<file path="config.mk">
export PLATFORM = ihp-sg13g2
export DESIGN_NAME = imem_arbiter
export DESIGN_NICKNAME = d
export VERILOG_FILES = /design/src/rtl/imem_arb_pkg.sv /design/src/rtl/imem_arbiter.sv
export SDC_FILE = /design/constraint.sdc
export NUM_CORES = 1
export LEC_CHECK = 0
export ABC_AREA = 1
export BUFFER_PORTS_ARGS = -buffer_cell sg13g2_buf_2
export CORE_MARGIN = 25
export CORE_UTILIZATION = 40
export DETAILED_ROUTE_END_ITERATION = 10
export GPL_TIMING_DRIVEN = 0
export PLACE_DENSITY_LB_ADDON = 0.1
export SYNTH_ARGS = -nofsm -noshare
export SYNTH_HDL_FRONTEND = slang
export SYNTH_SLANG_ARGS = --single-unit
</file>
<file path="constraint.sdc">
create_clock -name clk -period 1.1 [get_ports clk]
set_clock_uncertainty 0.15 [all_clocks]
set_input_delay 0.055 -clock clk [delete_from_list [all_inputs] [get_ports clk]]
set_output_delay 0.055 -clock clk [all_outputs]
set_load 0.01 [all_outputs]
</file>
<file path="src/rtl/imem_arb_pkg.sv">
// imem_arb_pkg: shared types and widths for the instruction-memory arbiter.
//   state_e  : arbiter FSM state (IDLE, WAIT)
//   owner_e  : which requester owns the transaction in flight
//   STARVE_W : width of the starvation counter (covers STARVE_MAX up to 15)
//   TIMER_W  : width of the WAIT timer (covers TIMEOUT up to 255)
package imem_arb_pkg;

  typedef enum logic {
    IDLE = 1'b0,
    WAIT = 1'b1
  } state_e;

  typedef enum logic {
    OWN_FETCH  = 1'b0,
    OWN_LOADER = 1'b1
  } owner_e;

  // Upper ends of the legal parameter ranges; counters are sized for these
  // so any legal parameter value fits without re-deriving widths per instance.
  localparam int unsigned STARVE_MAX_LIMIT = 15;
  localparam int unsigned TIMEOUT_LIMIT    = 255;

  localparam int unsigned STARVE_W = $clog2(STARVE_MAX_LIMIT) + 1;
  localparam int unsigned TIMER_W  = $clog2(TIMEOUT_LIMIT) + 1;

  // Saturating increment used by the starvation counter.
  function automatic logic [STARVE_W-1:0] sat_inc(input logic [STARVE_W-1:0] v,
                                                  input logic [STARVE_W-1:0] max);
    return (v >= max) ? max : v + 1'b1;
  endfunction

endpackage

</file>
<file path="src/rtl/imem_arbiter.sv">
// imem_arbiter: shares the single-port instruction memory between the fetch
// stage (read-only) and the program loader / debug port (read/write). One
// transaction is outstanding at a time. The loader has fixed priority, but
// after STARVE_MAX consecutive loader grants while fetch waits, fetch is
// forced through. Fetch responses are dropped when a flush is seen while the
// fetch is in flight. A transaction with no completion after TIMEOUT WAIT
// cycles is abandoned and err_timeout pulses.
//
// Ports:
//   clk, rstn                      clock, asynchronous active-low reset
//   f_req_valid/f_req_ready/f_addr fetch request (ready is combinational)
//   f_flush                        pipeline flush / redirect
//   f_rsp_valid/f_rsp_instr/f_rsp_addr  fetch response (valid is a pulse)
//   l_req_valid/l_req_ready/l_we/l_addr/l_wdata  loader request
//   l_rsp_valid/l_rsp_rdata        loader response (rdata is 0 for writes)
//   mem_en/mem_we/mem_addr/mem_wdata  registered memory command (en is 1 cycle)
//   mem_rdata/mem_rvalid           memory completion
//   err_timeout                    one-cycle pulse on an abandoned transaction
//
// Handshake: a request transfers on a rising edge where valid and ready are
// both 1. Ready is only ever 1 in IDLE, out of reset, for the single
// requester that wins arbitration in that cycle; the requester must hold
// valid and its payload stable until that edge. Response valids are one-cycle
// pulses with no backpressure; response data holds until the next response.
module imem_arbiter
  import imem_arb_pkg::*;
#(
  parameter int unsigned STARVE_MAX = 4,
  parameter int unsigned TIMEOUT    = 64
) (
  input  logic        clk,
  input  logic        rstn,
  input  logic        f_req_valid,
  output logic        f_req_ready,
  input  logic [31:0] f_addr,
  input  logic        f_flush,
  output logic        f_rsp_valid,
  output logic [31:0] f_rsp_instr,
  output logic [31:0] f_rsp_addr,
  input  logic        l_req_valid,
  output logic        l_req_ready,
  input  logic        l_we,
  input  logic [31:0] l_addr,
  input  logic [31:0] l_wdata,
  output logic        l_rsp_valid,
  output logic [31:0] l_rsp_rdata,
  output logic        mem_en,
  output logic        mem_we,
  output logic [31:0] mem_addr,
  output logic [31:0] mem_wdata,
  input  logic [31:0] mem_rdata,
  input  logic        mem_rvalid,
  output logic        err_timeout
);

  localparam logic [STARVE_W-1:0] STARVE_MAX_C = STARVE_W'(STARVE_MAX);
  localparam logic [TIMER_W-1:0]  TIMEOUT_C    = TIMER_W'(TIMEOUT);

  state_e              state_q,       state_d;
  owner_e              owner_q,       owner_d;
  logic                we_q,          we_d;
  logic                drop_q,        drop_d;
  logic [STARVE_W-1:0] starve_q,      starve_d;
  logic [TIMER_W-1:0]  timer_q,       timer_d;
  logic                mem_en_q,      mem_en_d;
  logic                mem_we_q,      mem_we_d;
  logic [31:0]         mem_addr_q,    mem_addr_d;
  logic [31:0]         mem_wdata_q,   mem_wdata_d;
  logic                f_rsp_valid_q, f_rsp_valid_d;
  logic [31:0]         f_rsp_instr_q, f_rsp_instr_d;
  logic [31:0]         f_rsp_addr_q,  f_rsp_addr_d;
  logic                l_rsp_valid_q, l_rsp_valid_d;
  logic [31:0]         l_rsp_rdata_q, l_rsp_rdata_d;
  logic                err_q,         err_d;

  logic f_elig;
  logic loader_pick;
  logic idle_ok;
  logic f_grant;
  logic l_grant;
  logic rsp_hit;
  logic timed_out;

  always_comb begin
    // Flush beats a fetch request in the same cycle.
    f_elig      = f_req_valid & ~f_flush;
    loader_pick = l_req_valid & (~f_elig | (starve_q < STARVE_MAX_C));
    // rstn gates the readies so nothing is granted while reset is held.
    idle_ok     = (state_q == IDLE) & rstn;
    l_grant     = idle_ok & loader_pick;
    f_grant     = idle_ok & f_elig & ~loader_pick;
    // Completion is ignored in the mem_en cycle itself; memory answers at
    // the earliest one cycle after the strobe.
    rsp_hit     = (state_q == WAIT) & ~mem_en_q & mem_rvalid;
    // A completion in the same cycle as the timeout takes precedence.
    timed_out   = (state_q == WAIT) & ~rsp_hit & (timer_q == TIMEOUT_C);
  end

  always_comb begin
    state_d       = state_q;
    owner_d       = owner_q;
    we_d          = we_q;
    drop_d        = drop_q;
    starve_d      = starve_q;
    timer_d       = timer_q;
    mem_en_d      = 1'b0;
    mem_we_d      = 1'b0;
    mem_addr_d    = mem_addr_q;
    mem_wdata_d   = mem_wdata_q;
    f_rsp_valid_d = 1'b0;
    f_rsp_instr_d = f_rsp_instr_q;
    f_rsp_addr_d  = f_rsp_addr_q;
    l_rsp_valid_d = 1'b0;
    l_rsp_rdata_d = l_rsp_rdata_q;
    err_d         = 1'b0;

    case (state_q)
      IDLE: begin
        if (l_grant) begin
          state_d     = WAIT;
          owner_d     = OWN_LOADER;
          we_d        = l_we;
          drop_d      = 1'b0;
          timer_d     = TIMER_W'(1);
          mem_en_d    = 1'b1;
          mem_we_d    = l_we;
          mem_addr_d  = l_addr;
          mem_wdata_d = l_wdata;
          // Only loader wins that actually made fetch wait count as starvation.
          if (f_elig) begin
            starve_d = sat_inc(starve_q, STARVE_MAX_C);
          end
        end else if (f_grant) begin
          state_d     = WAIT;
          owner_d     = OWN_FETCH;
          we_d        = 1'b0;
          drop_d      = 1'b0;
          timer_d     = TIMER_W'(1);
          starve_d    = '0;
          mem_en_d    = 1'b1;
          mem_we_d    = 1'b0;
          mem_addr_d  = f_addr;
          mem_wdata_d = '0;
        end
      end

      WAIT: begin
        if ((owner_q == OWN_FETCH) && f_flush) begin
          drop_d = 1'b1;
        end
        if (rsp_hit) begin
          state_d = IDLE;
          timer_d = '0;
          drop_d  = 1'b0;
          if (owner_q == OWN_FETCH) begin
            // A flush in the completion cycle itself also kills the response.
            if (!(drop_q || f_flush)) begin
              f_rsp_valid_d = 1'b1;
              f_rsp_instr_d = mem_rdata;
              f_rsp_addr_d  = mem_addr_q;
            end
          end else begin
            l_rsp_valid_d = 1'b1;
            l_rsp_rdata_d = we_q ? 32'd0 : mem_rdata;
          end
        end else if (timed_out) begin
          state_d = IDLE;
          timer_d = '0;
          drop_d  = 1'b0;
          err_d   = 1'b1;
        end else begin
          timer_d = timer_q + 1'b1;
        end
      end

      default: begin
        state_d = IDLE;
      end
    endcase
  end

  always_ff @(posedge clk or negedge rstn) begin
    if (!rstn) begin
      state_q       <= IDLE;
      owner_q       <= OWN_FETCH;
      we_q          <= 1'b0;
      drop_q        <= 1'b0;
      starve_q      <= '0;
      timer_q       <= '0;
      mem_en_q      <= 1'b0;
      mem_we_q      <= 1'b0;
      mem_addr_q    <= '0;
      mem_wdata_q   <= '0;
      f_rsp_valid_q <= 1'b0;
      f_rsp_instr_q <= '0;
      f_rsp_addr_q  <= '0;
      l_rsp_valid_q <= 1'b0;
      l_rsp_rdata_q <= '0;
      err_q         <= 1'b0;
    end else begin
      state_q       <= state_d;
      owner_q       <= owner_d;
      we_q          <= we_d;
      drop_q        <= drop_d;
      starve_q      <= starve_d;
      timer_q       <= timer_d;
      mem_en_q      <= mem_en_d;
      mem_we_q      <= mem_we_d;
      mem_addr_q    <= mem_addr_d;
      mem_wdata_q   <= mem_wdata_d;
      f_rsp_valid_q <= f_rsp_valid_d;
      f_rsp_instr_q <= f_rsp_instr_d;
      f_rsp_addr_q  <= f_rsp_addr_d;
      l_rsp_valid_q <= l_rsp_valid_d;
      l_rsp_rdata_q <= l_rsp_rdata_d;
      err_q         <= err_d;
    end
  end

  assign f_req_ready = f_grant;
  assign l_req_ready = l_grant;
  assign f_rsp_valid = f_rsp_valid_q;
  assign f_rsp_instr = f_rsp_instr_q;
  assign f_rsp_addr  = f_rsp_addr_q;
  assign l_rsp_valid = l_rsp_valid_q;
  assign l_rsp_rdata = l_rsp_rdata_q;
  assign mem_en      = mem_en_q;
  assign mem_we      = mem_we_q;
  assign mem_addr    = mem_addr_q;
  assign mem_wdata   = mem_wdata_q;
  assign err_timeout = err_q;

endmodule

</file>
<file path="ihp-sg13g2_excerpts/config.mk">
# Some lines of ihp-sg13g2/config.mk
# A value set with ?= is a default, which the design's own settings replace.
export DONT_USE_CELLS += \
sg13g2_lgcp_1 \
sg13g2_sighold \
sg13g2_slgcp_1 \
sg13g2_dfrbp_2
export IO_PLACER_V ?= Metal2
export IO_PLACER_H ?= Metal3
export CORE_MARGIN ?= 17.5
export PLACE_DENSITY ?= 0.65
export MIN_ROUTING_LAYER    ?= Metal2
export MAX_ROUTING_LAYER    ?= Metal5
</file>
<file path="ihp-sg13g2_excerpts/tech.lef">
# Some lines of ihp-sg13g2/lef/sg13g2_tech.lef
LAYER Metal1
  TYPE ROUTING ;
  DIRECTION HORIZONTAL ;
  PITCH 0.42 ;
  WIDTH 0.16 ;
END Metal1
LAYER Metal2
  TYPE ROUTING ;
  DIRECTION VERTICAL ;
  PITCH 0.48 ;
  WIDTH 0.20 ;
END Metal2
LAYER Metal3
  TYPE ROUTING ;
  DIRECTION HORIZONTAL ;
  PITCH 0.42 ;
  WIDTH 0.20 ;
END Metal3
LAYER Metal4
  TYPE ROUTING ;
  DIRECTION VERTICAL ;
  PITCH 0.48 ;
  WIDTH 0.20 ;
END Metal4
LAYER Metal5
  TYPE ROUTING ;
  DIRECTION HORIZONTAL ;
  PITCH 0.42 ;
  WIDTH 0.20 ;
END Metal5
# Some lines of ihp-sg13g2/lef/sg13g2_stdcell.lef
SITE CoreSite
  CLASS CORE ;
  SIZE 0.48 BY 3.78 ;
END CoreSite
</file>
<file path="ihp-sg13g2_excerpts/setRC.tcl">
# Some lines of ihp-sg13g2/setRC.tcl
# Resistance in kohm and capacitance in pF, per um of wire. Final timing uses extracted values instead.
set_layer_rc -layer Metal2 -resistance 2.53519E-03 -capacitance 1.69121E-04
set_layer_rc -layer Metal3 -resistance 1.54329E-03 -capacitance 1.82832E-04
set_layer_rc -layer Metal4 -resistance 6.31424E-04 -capacitance 1.66454E-04
set_layer_rc -layer Metal5 -resistance 6.84051E-04 -capacitance 8.57431E-05
set_wire_rc -signal -resistance 2.07259E-03 -capacitance 1.73072E-04
set_wire_rc -clock -resistance 2.48603E-03 -capacitance 1.44812E-04
</file>
<file path="ihp-sg13g2_excerpts/cells.lib">
/* Parts of the Liberty data used for synthesis and timing (excerpt, values as in the source).
   Cells: for some kinds of gate, the type with the most total area after synthesis. It also covers
   part of the worst setup path after synthesis. Delay tables are given for some arcs of that path,
   cut to the rows and columns near its slews and loads. Of an arc's conditions, only those that set
   its delay on the path are kept. Other cells, attributes and tables are omitted. */
/* ihp-sg13g2/lib/sg13g2_stdcell_typ_1p20V_25C.lib */
library (sg13g2_stdcell_typ_1p20V_25C) {
  delay_model : table_lookup;
  capacitive_load_unit (1,pf);
  leakage_power_unit : "1pW";
  time_unit : "1ns";
  voltage_unit : "1V";
  input_threshold_pct_fall : 50;
  input_threshold_pct_rise : 50;
  nom_temperature : 25;
  nom_voltage : 1.2;
  output_threshold_pct_fall : 50;
  output_threshold_pct_rise : 50;
  slew_lower_threshold_pct_fall : 20;
  slew_lower_threshold_pct_rise : 20;
  slew_upper_threshold_pct_fall : 80;
  slew_upper_threshold_pct_rise : 80;
  operating_conditions (sg13g2_stdcell_typ_1p20V_25C) {
    process : 1;
    temperature : 25;
    voltage : 1.2;
  }
  lu_table_template (TIMING_DELAY_7x7ds1) {
    variable_1 : input_net_transition;
    variable_2 : total_output_net_capacitance;
  }
  cell (sg13g2_and2_1) {
    area : 9.072;
    pin (X) {
      direction : "output";
      function : "(A*B)";
      max_capacitance : 0.3;
      timing () {
        related_pin : "A";
        timing_sense : positive_unate;
        timing_type : combinational;
        cell_rise (TIMING_DELAY_7x7ds1) {
          index_1 ("0.0186, 0.0966");
          index_2 ("0.001, 0.0234");
          values ( \
            "0.0662975, 0.135082", \
            "0.0984872, 0.168245" \
          );
        }
      }
    }
    pin (A) {
      direction : "input";
      capacitance : 0.00254256;
      rise_capacitance : 0.00254437;
      fall_capacitance : 0.00254074;
    }
    pin (B) {
      direction : "input";
      capacitance : 0.00253612;
      rise_capacitance : 0.0025895;
      fall_capacitance : 0.00248274;
    }
  }
  cell (sg13g2_buf_16) {
    area : 45.36;
    pin (X) {
      direction : "output";
      function : "A";
      max_capacitance : 4.8;
      timing () {
        related_pin : "A";
        timing_sense : positive_unate;
        timing_type : combinational;
        cell_rise (TIMING_DELAY_7x7ds1) {
          index_1 ("0.0186, 0.0966");
          index_2 ("0.001, 0.3744, 0.624");
          values ( \
            "0.0559696, 0.129942, 0.174003", \
            "0.09361, 0.168776, 0.212744" \
          );
        }
      }
    }
    pin (A) {
      direction : "input";
      capacitance : 0.0170499;
      rise_capacitance : 0.0173358;
      fall_capacitance : 0.016764;
    }
  }
  cell (sg13g2_buf_8) {
    area : 23.5872;
    cell_leakage_power : 692.69;
    pin (X) {
      direction : "output";
      function : "A";
      max_capacitance : 2.4;
    }
    pin (A) {
      direction : "input";
      capacitance : 0.00856578;
      rise_capacitance : 0.00870885;
      fall_capacitance : 0.00842272;
    }
  }
  cell (sg13g2_dfrbpq_1) {
    area : 48.9888;
    cell_leakage_power : 510.516;
    pin (Q) {
      direction : "output";
      function : "IQ";
      max_capacitance : 0.3;
    }
    pin (CLK) {
      direction : "input";
      capacitance : 0.00276968;
      rise_capacitance : 0.00296935;
      fall_capacitance : 0.00253673;
    }
    pin (D) {
      direction : "input";
      capacitance : 0.00141962;
      rise_capacitance : 0.00140953;
      fall_capacitance : 0.00142972;
    }
    pin (RESET_B) {
      direction : "input";
      capacitance : 0.00508666;
      rise_capacitance : 0.00509659;
      fall_capacitance : 0.00507838;
    }
    ff (IQ,IQN) {
      clear : "RESET_B'";
      clocked_on : "CLK";
      next_state : "D";
    }
  }
  cell (sg13g2_mux2_1) {
    area : 18.144;
    cell_leakage_power : 246.339;
    pin (X) {
      direction : "output";
      function : "(!S*A0)+(S*A1)";
      max_capacitance : 0.3;
    }
    pin (A0) {
      direction : "input";
      capacitance : 0.00278055;
      rise_capacitance : 0.00282301;
      fall_capacitance : 0.00273808;
    }
    pin (A1) {
      direction : "input";
      capacitance : 0.00288461;
      rise_capacitance : 0.0029269;
      fall_capacitance : 0.00284232;
    }
    pin (S) {
      direction : "input";
      capacitance : 0.00505031;
      rise_capacitance : 0.00509659;
      fall_capacitance : 0.00500403;
    }
  }
  cell (sg13g2_nand2_1) {
    area : 7.2576;
    cell_leakage_power : 81.2456;
    pin (Y) {
      direction : "output";
      function : "!(A*B)";
      max_capacitance : 0.3;
    }
    pin (A) {
      direction : "input";
      capacitance : 0.00288593;
      rise_capacitance : 0.00292764;
      fall_capacitance : 0.00284422;
    }
    pin (B) {
      direction : "input";
      capacitance : 0.00297812;
      rise_capacitance : 0.00309603;
      fall_capacitance : 0.0028602;
    }
  }
  cell (sg13g2_nor3_2) {
    area : 16.3296;
    pin (Y) {
      direction : "output";
      function : "!(A+B+C)";
      max_capacitance : 0.6;
      timing () {
        related_pin : "B";
        timing_sense : negative_unate;
        timing_type : combinational;
        cell_rise (TIMING_DELAY_7x7ds1) {
          index_1 ("0.0186, 0.0966, 0.174");
          index_2 ("0.001, 0.0468, 0.078");
          values ( \
            "0.0646975, 0.269395, 0.406645", \
            "0.0892436, 0.298488, 0.43628", \
            "0.103805, 0.324675, 0.46273" \
          );
        }
      }
    }
    pin (A) {
      direction : "input";
      capacitance : 0.00575969;
      rise_capacitance : 0.00569391;
      fall_capacitance : 0.00582547;
    }
    pin (B) {
      direction : "input";
      capacitance : 0.0057518;
      rise_capacitance : 0.00575015;
      fall_capacitance : 0.00575344;
    }
    pin (C) {
      direction : "input";
      capacitance : 0.00557185;
      rise_capacitance : 0.00574315;
      fall_capacitance : 0.00540054;
    }
  }
  cell (sg13g2_o21ai_1) {
    area : 9.072;
    cell_leakage_power : 126.64;
    pin (Y) {
      direction : "output";
      function : "!((A1+A2)*B1)";
      max_capacitance : 0.3;
      timing () {
        related_pin : "B1";
        timing_sense : negative_unate;
        timing_type : combinational;
        when : "(!A1 * A2)";
        cell_rise (TIMING_DELAY_7x7ds1) {
          index_1 ("0.0186, 0.0966");
          index_2 ("0.001, 0.0234");
          values ( \
            "0.0262113, 0.103863", \
            "0.049992, 0.147256" \
          );
        }
      }
    }
    pin (A1) {
      direction : "input";
      capacitance : 0.00337155;
      rise_capacitance : 0.00346418;
      fall_capacitance : 0.00327892;
    }
    pin (A2) {
      direction : "input";
      capacitance : 0.0033406;
      rise_capacitance : 0.00352754;
      fall_capacitance : 0.00315366;
    }
    pin (B1) {
      direction : "input";
      capacitance : 0.00320963;
      rise_capacitance : 0.00329962;
      fall_capacitance : 0.00311964;
    }
  }
}
</file>
# --- Word-level counts from Yosys, hierarchy flattened ---
# Cells that the tools add are included.
classes:
  addsub: 2
  bitwise_logic: 19
  eq_ne: 4
  n_reduce_logical: 8
  order_cmp: 2
  n_mux: 40
ops:
  columns: ["op", "count"]
  rows:
  - ["two-way mux 32 bit", 5]
  - ["two-way mux 9 bit", 4]
  - ["two-way mux 1 bit", 24]
  - ["two-way mux 5 bit", 4]
  - ["case mux 9 bit (2 select lines)", 1]
  - ["AND 1 bit", 10]
  - ["adder 9 x 1 -> 9 bit, second input constant", 1]
  - ["equality test 9 x 7 -> 1 bit, second input constant", 1]
  - ["NOT 1 bit", 8]
  - ["AND reduction 3 bit", 2]
  - ["adder 5 x 1 -> 5 bit, second input constant", 1]
  - [">= comparator 5 x 3 -> 1 bit, second input constant", 1]
  - ["< comparator 5 x 3 -> 1 bit, second input constant", 1]
  - ["inequality test 4 x 1 -> 1 bit, second input constant", 1]
  - ["case mux 1 bit (2 select lines)", 2]
  - ["AND reduction 2 bit", 2]
  - ["AND reduction 4 bit", 1]
  - ["inequality test 3 bit, second input constant", 1]
  - ["inequality test 2 x 1 -> 1 bit, second input constant", 1]
  - ["nonzero test 2 bit", 1]
  - ["logical AND 1 bit", 1]
  - ["logical OR 1 bit", 1]
  - ["OR 1 bit", 1]
word_totals:
  output_inout_bits: 167
  in_bits: 135
  register_bits: 183

# --- Depth between registers and ports, before layout ---
depth:
  word_depth: 10
  mapped_depth: 10
  depth_no_buf: 8

# --- Worst setup path after synthesis ---
# Ideal clock, no wire load.
synth_timing:
  kind: "register to register"
  from: "register state_q"
  to: "register l_rsp_rdata_q[21], in the netlist l_rsp_rdata[21]"
  t_required_ps: 824
  t_arrival_ps: 818
  path_stages_with_launch: 9
  path_buffers: 3
  setup_ps: 126
  slack_ps: 6
  cell_sequence: "dfrbpq_1 > inv_1 > nor3_2 > and2_1 > buf_8 > buf_16 > buf_16 > nand3_1 > o21ai_1"
synth_between:
  elab_chain_len: 3
synth_rtl:
  columns: ["item", "line_no", "rtl"]
  rows:
  - ["start: declaration", "imem_arbiter.sv:59", "state_e state_q, state_d;"]
  - ["start signal: assignment", "imem_arbiter.sv:201", "state_q <= state_d;"]
  - ["AND 1 bit (2 in a row)", "imem_arbiter.sv:94", "rsp_hit = (state_q == WAIT) & ~mem_en_q & mem_rvalid;"]
  - ["AND reduction 3 bit (no source line) (*)", null, null]
  - ["end signal: assignment", "imem_arbiter.sv:215", "l_rsp_rdata_q <= l_rsp_rdata_d;"]
  - ["end: declaration", "imem_arbiter.sv:73", "logic [31:0] l_rsp_rdata_q, l_rsp_rdata_d;"]
# Every way passes the cells marked *; elsewhere a longest branch is shown, timed or not.
# A chain may end at the register's enable or synchronous reset.

# --- Worst setup path in the final report ---
layout_timing:
  from: "register state_q"
  to: "register l_rsp_rdata_q[13], in the netlist l_rsp_rdata[13]"
# The elaborated chain is that of the path after synthesis.

# --- The excerpt's cells in the synthesized netlist ---
synth_cell_usage:
  columns: ["lib_cell", "count", "total_area_um2"]
  rows:
  - ["dfrbpq_1", 181, 8867.0]
  - ["mux2_1", 64, 1161.2]
  - ["nand2_1", 118, 856.4]
  - ["o21ai_1", 76, 689.5]
  - ["buf_8", 22, 518.9]
  - ["buf_16", 7, 317.5]
  - ["nor3_2", 1, 16.3]
  - ["and2_1", 1, 9.1]
  - ["types not in the excerpt (19)", 233, 1916.0]
  - ["all cells", 703, 14351.9]

# --- Slew, load and delay along the worst setup path after synthesis ---
# Ideal clock, no wire load.
synth_path_start:
  kind: "register to register"
  launch_clock_arrival_ns: 0.0000
synth_path_arcs:
  columns: ["lib_cell", "arc", "edge_in_out", "input_slew_ns", "output_load_pF", "cell_delay_ns", "t_out_ns"]
  rows:
  - ["dfrbpq_1", "CLK -> Q", "rise -> rise", 0.0000, 0.0208, 0.2050, 0.2050]
  - ["inv_1", "A -> Y", "rise -> fall", 0.0933, 0.0087, 0.0652, 0.2702]
  - ["nor3_2", "B -> Y", "fall -> rise", 0.0463, 0.0082, 0.1060, 0.3762]
  - ["and2_1", "A -> X", "rise -> rise", 0.0898, 0.0087, 0.1197, 0.4958]
  - ["buf_8", "A -> X", "rise -> rise", 0.0503, 0.0260, 0.0811, 0.5769]
  - ["buf_16", "A -> X", "rise -> rise", 0.0279, 0.0754, 0.0752, 0.6521]
  - ["buf_16", "A -> X", "rise -> rise", 0.0329, 0.0292, 0.0685, 0.7206]
  - ["nand3_1", "A -> Y", "rise -> fall", 0.0219, 0.0031, 0.0580, 0.7785]
  - ["o21ai_1", "B1 -> Y", "fall -> rise", 0.0568, 0.0014, 0.0395, 0.8180]
synth_path_end:
  t_arrival_ns: 0.8180
  t_required_ns: 0.8237
  slack_ns: 0.0057

==> impl_metrics.json <==
{
  "critPathKind": "reg -> reg",
  "rows": 49,
  "drt-initial-drc-count": 359,
  "ys_seq_area_share_pct": 61.78,
  "slew_viol_final": 0,
  "drtPass1Iterations": 4,
  "synth_seq_cells": 181,
  "period_needed_ns": 1.310,
  "setup_violations": 179,
  "dpl.cell_count": 1072,
  "syn_area_um2": 14350,
  "grt_pass1_wl_um": 59720,
  "synth_nets": 838,
  "cp-start-kind": "register",
  "num_io_pins": 302,
  "synth.distinct_cells": 27,
  "fin_util_pct": 68.59,
  "finalHoldViolCount": 3,
  "cap_violations": 0,
  "metal3_length_um": 19120,
  "antenna_found_initial": 0,
  "p_leak_nw": 978.6,
  "overflow": 0,
  "drc": 0,
  "grtUsageTotal_pct": 9.318,
  "postLayoutCellArea_um2": 23970,
  "area_growth_pct": 66.99,
  "grt_setup_unrepaired": "yes",
  "num_tap_cells": 0,
  "crit_arrival_ns": 1.40,
  "post_drt_wl_per_cell_um": 31.62,
  "wl_metal2_um": 21620,
  "synth_area_leaders": "dfrbpq_1 (62%), mux2_1 (8.1%), nand2_1 (6.0%)",
  "synth_most_common_cell": "dfrbpq_1",
  "fin_ws_ns": -0.2096,
  "worstSkewPairLatency_ns": 0.37,
  "tritoncts": "built",
  "nets": 1441,
  "cp_max_fo": 8,
  "drv_fanout": 1,
  "vias": 7127,
  "finalNonFillerCells": 1315,
  "drt_wl_total_um": 41580,
  "drive_above_1_share_pct": 39.39,
  "start_util_pct": 41.08,
  "grt_max_degree": 17,
  "via_per_inst": 5.420,
  "syn_area_per_cell_um2": 20.42,
  "cts_sinks": 181,
  "clk_pin_slew_worst_paths_ns": 0.03,
  "worstPathRequired_ns": 1.19,
  "die_x_um": 239.4,
  "grt_pass1_vias": 7717,
  "ant_nets": 0,
  "status": "finished, violations left",
  "violations": "hold timing, fanout limit, setup timing",
  "coreArea_um2": 34940,
  "powerDensity_nw_per_um2": 1110,
  "tns_ns": -26.82,
  "period_share_pct": 119.1,
  "fmax_mhz": 763.6,
  "portBuffers": 301,
  "syn_inst": 703,
  "routed-wl-metal4_um": 842,
  "ys.flop_type": "dfrbpq_1",
  "place_congestion": 0.5887,
  "hp-class": "in -> reg",
  "htree_num_levels": 5,
  "holdWs_ns": -0.1112,
  "peakVddDrop_mv": 17.03,
  "yosysWarnings": 1,
  "tightest_slew_ns": 0.2546,
  "critPathCaptureType": "register",
  "synth.cells.most_frequent": "dfrbpq_1 (181), nand2_1 (118), inv_1 (80), nand3_1 (77), o21ai_1 (76)",
  "die-area_um2": 57320,
  "cts_max_path_buffers": 3,
  "synth.largest_area_cell": "dfrbpq_1",
  "n_antenna_cell": 0,
  "cts_hold_buf": 133,
  "synth.top_cell.area_share_pct": 61.78,
  "clockRootBuffer": "buf_8",
  "slew_headroom_pct": 89.85,
  "die-height_um": 239.4,
  "dpl_cell_area_um2": 17580,
  "power_w": 0.02661,
  "dp_hpwl_um": 31010,
  "cts_buffers": 49
}
-- power breakdown --
part           internal [W]  switching [W]  total (W)
Clock               0.00434        0.00212    0.00647
Sequential           0.0124       0.000959     0.0134
Combinational       0.00378        0.00298    0.00676
-- critical path, cell delays in order (launching register included) --
cell	delay, ns
dfrbpq_2	0.19
buf_1	0.08
inv_2	0.04
nor3_2	0.12
and2_2	0.17
buf_16	0.09
buf_16	0.06
buf_16	0.06
buf_16	0.07
nand3_1	0.08
o21ai_1	0.06
-- layer usage --
metal | global-route usage [%] | share of wire (%)
Metal4 | 0.1729 | 2.0
Metal3 | 15.61 | 46
Metal5 | 0 | 0
Metal2 | 22.15 | 52
-- placed cells by master, fill, tap and decap left out, types with 9 or more instances in the layout --
master | synthesis | final
o21ai_1 | 76 | 76
nand2_2 | 31 | 49
inv_1 | 80 | 89
dlygate4sd3_1 | 0 | 133
nand2_1 | 118 | 100
nand3_1 | 77 | 77
buf_1 | 1 | 56
buf_8 | 22 | 62
nor2_1 | 11 | 9
buf_16 | 7 | 77
mux2_1 | 64 | 64
buf_2 | 6 | 306
dfrbpq_1 | 181 | 179
-- metrics by stage --
step | hold WS (ns) | setup slack [ns]
after detailed placement | 0.07498 | -1.289
final | -0.1112 | -0.2096
after CTS | -0.1405 | -0.2199
after global placement | 0.06960 | -2.027
after global routing | -0.1197 | -0.2918
after floorplan | 0.001206 | 0.005735
-- area by class of cell --
type / instances / area (um2)
fillers: 1500 / 10970
clock inverters: 11 / 59.88
plain buffers: 28 / 939.9
repair buffers: 562 / 7938
flip-flops and latches: 181 / 8871
inverters: 87 / 535.2
multi-input cells: 397 / 4119
clock buffers: 49 / 1504
-- what timing repair did --
action                                 in CTS  in global routing
gates resized for setup                   167                 75
endpoints found under the hold margin     139                  5
setup buffers                              44                 25
pin swaps                                  11                 14
setup endpoints to repair                 192                178
-- kinds of logic after synthesis --
group           synth area share (%)
xor+xnor                      0.1011
flops                          61.78
mux                            8.091
simple gates                   14.79
buf+inv                        10.09
compound gates                 5.145
-- flip-flops by register name (all words and copies together) (netlist names) --
register / flops
l_rsp_valid: 1
we_q: 1
starve_q: 3
f_rsp_instr: 32
f_rsp_addr: 32
err_timeout: 1
mem_wdata: 32
f_rsp_valid: 1
mem_we: 1
owner_q: 1
drop_q: 1
state_q: 1
timer_q: 9
mem_en: 1
mem_addr: 32
l_rsp_rdata: 32
-- worst paths after layout --
check / start / endpoint / slack [ns] / depth (start not counted)
max in group asynchronous: rstn / l_rsp_valid / 0.12 / 5
worst max-delay path: state_q / l_rsp_rdata[13] / -0.21 / 10
worst min register to register: timer_q[8] / timer_q[8] / 0.13 / 2
worst min-delay path: f_req_valid / owner_q / -0.11 / 5
min in group asynchronous: rstn / timer_q[4] / 0.01 / 2
worst max register to register: state_q / l_rsp_rdata[13] / -0.21 / 10
(Power assumes the default switching activity.)
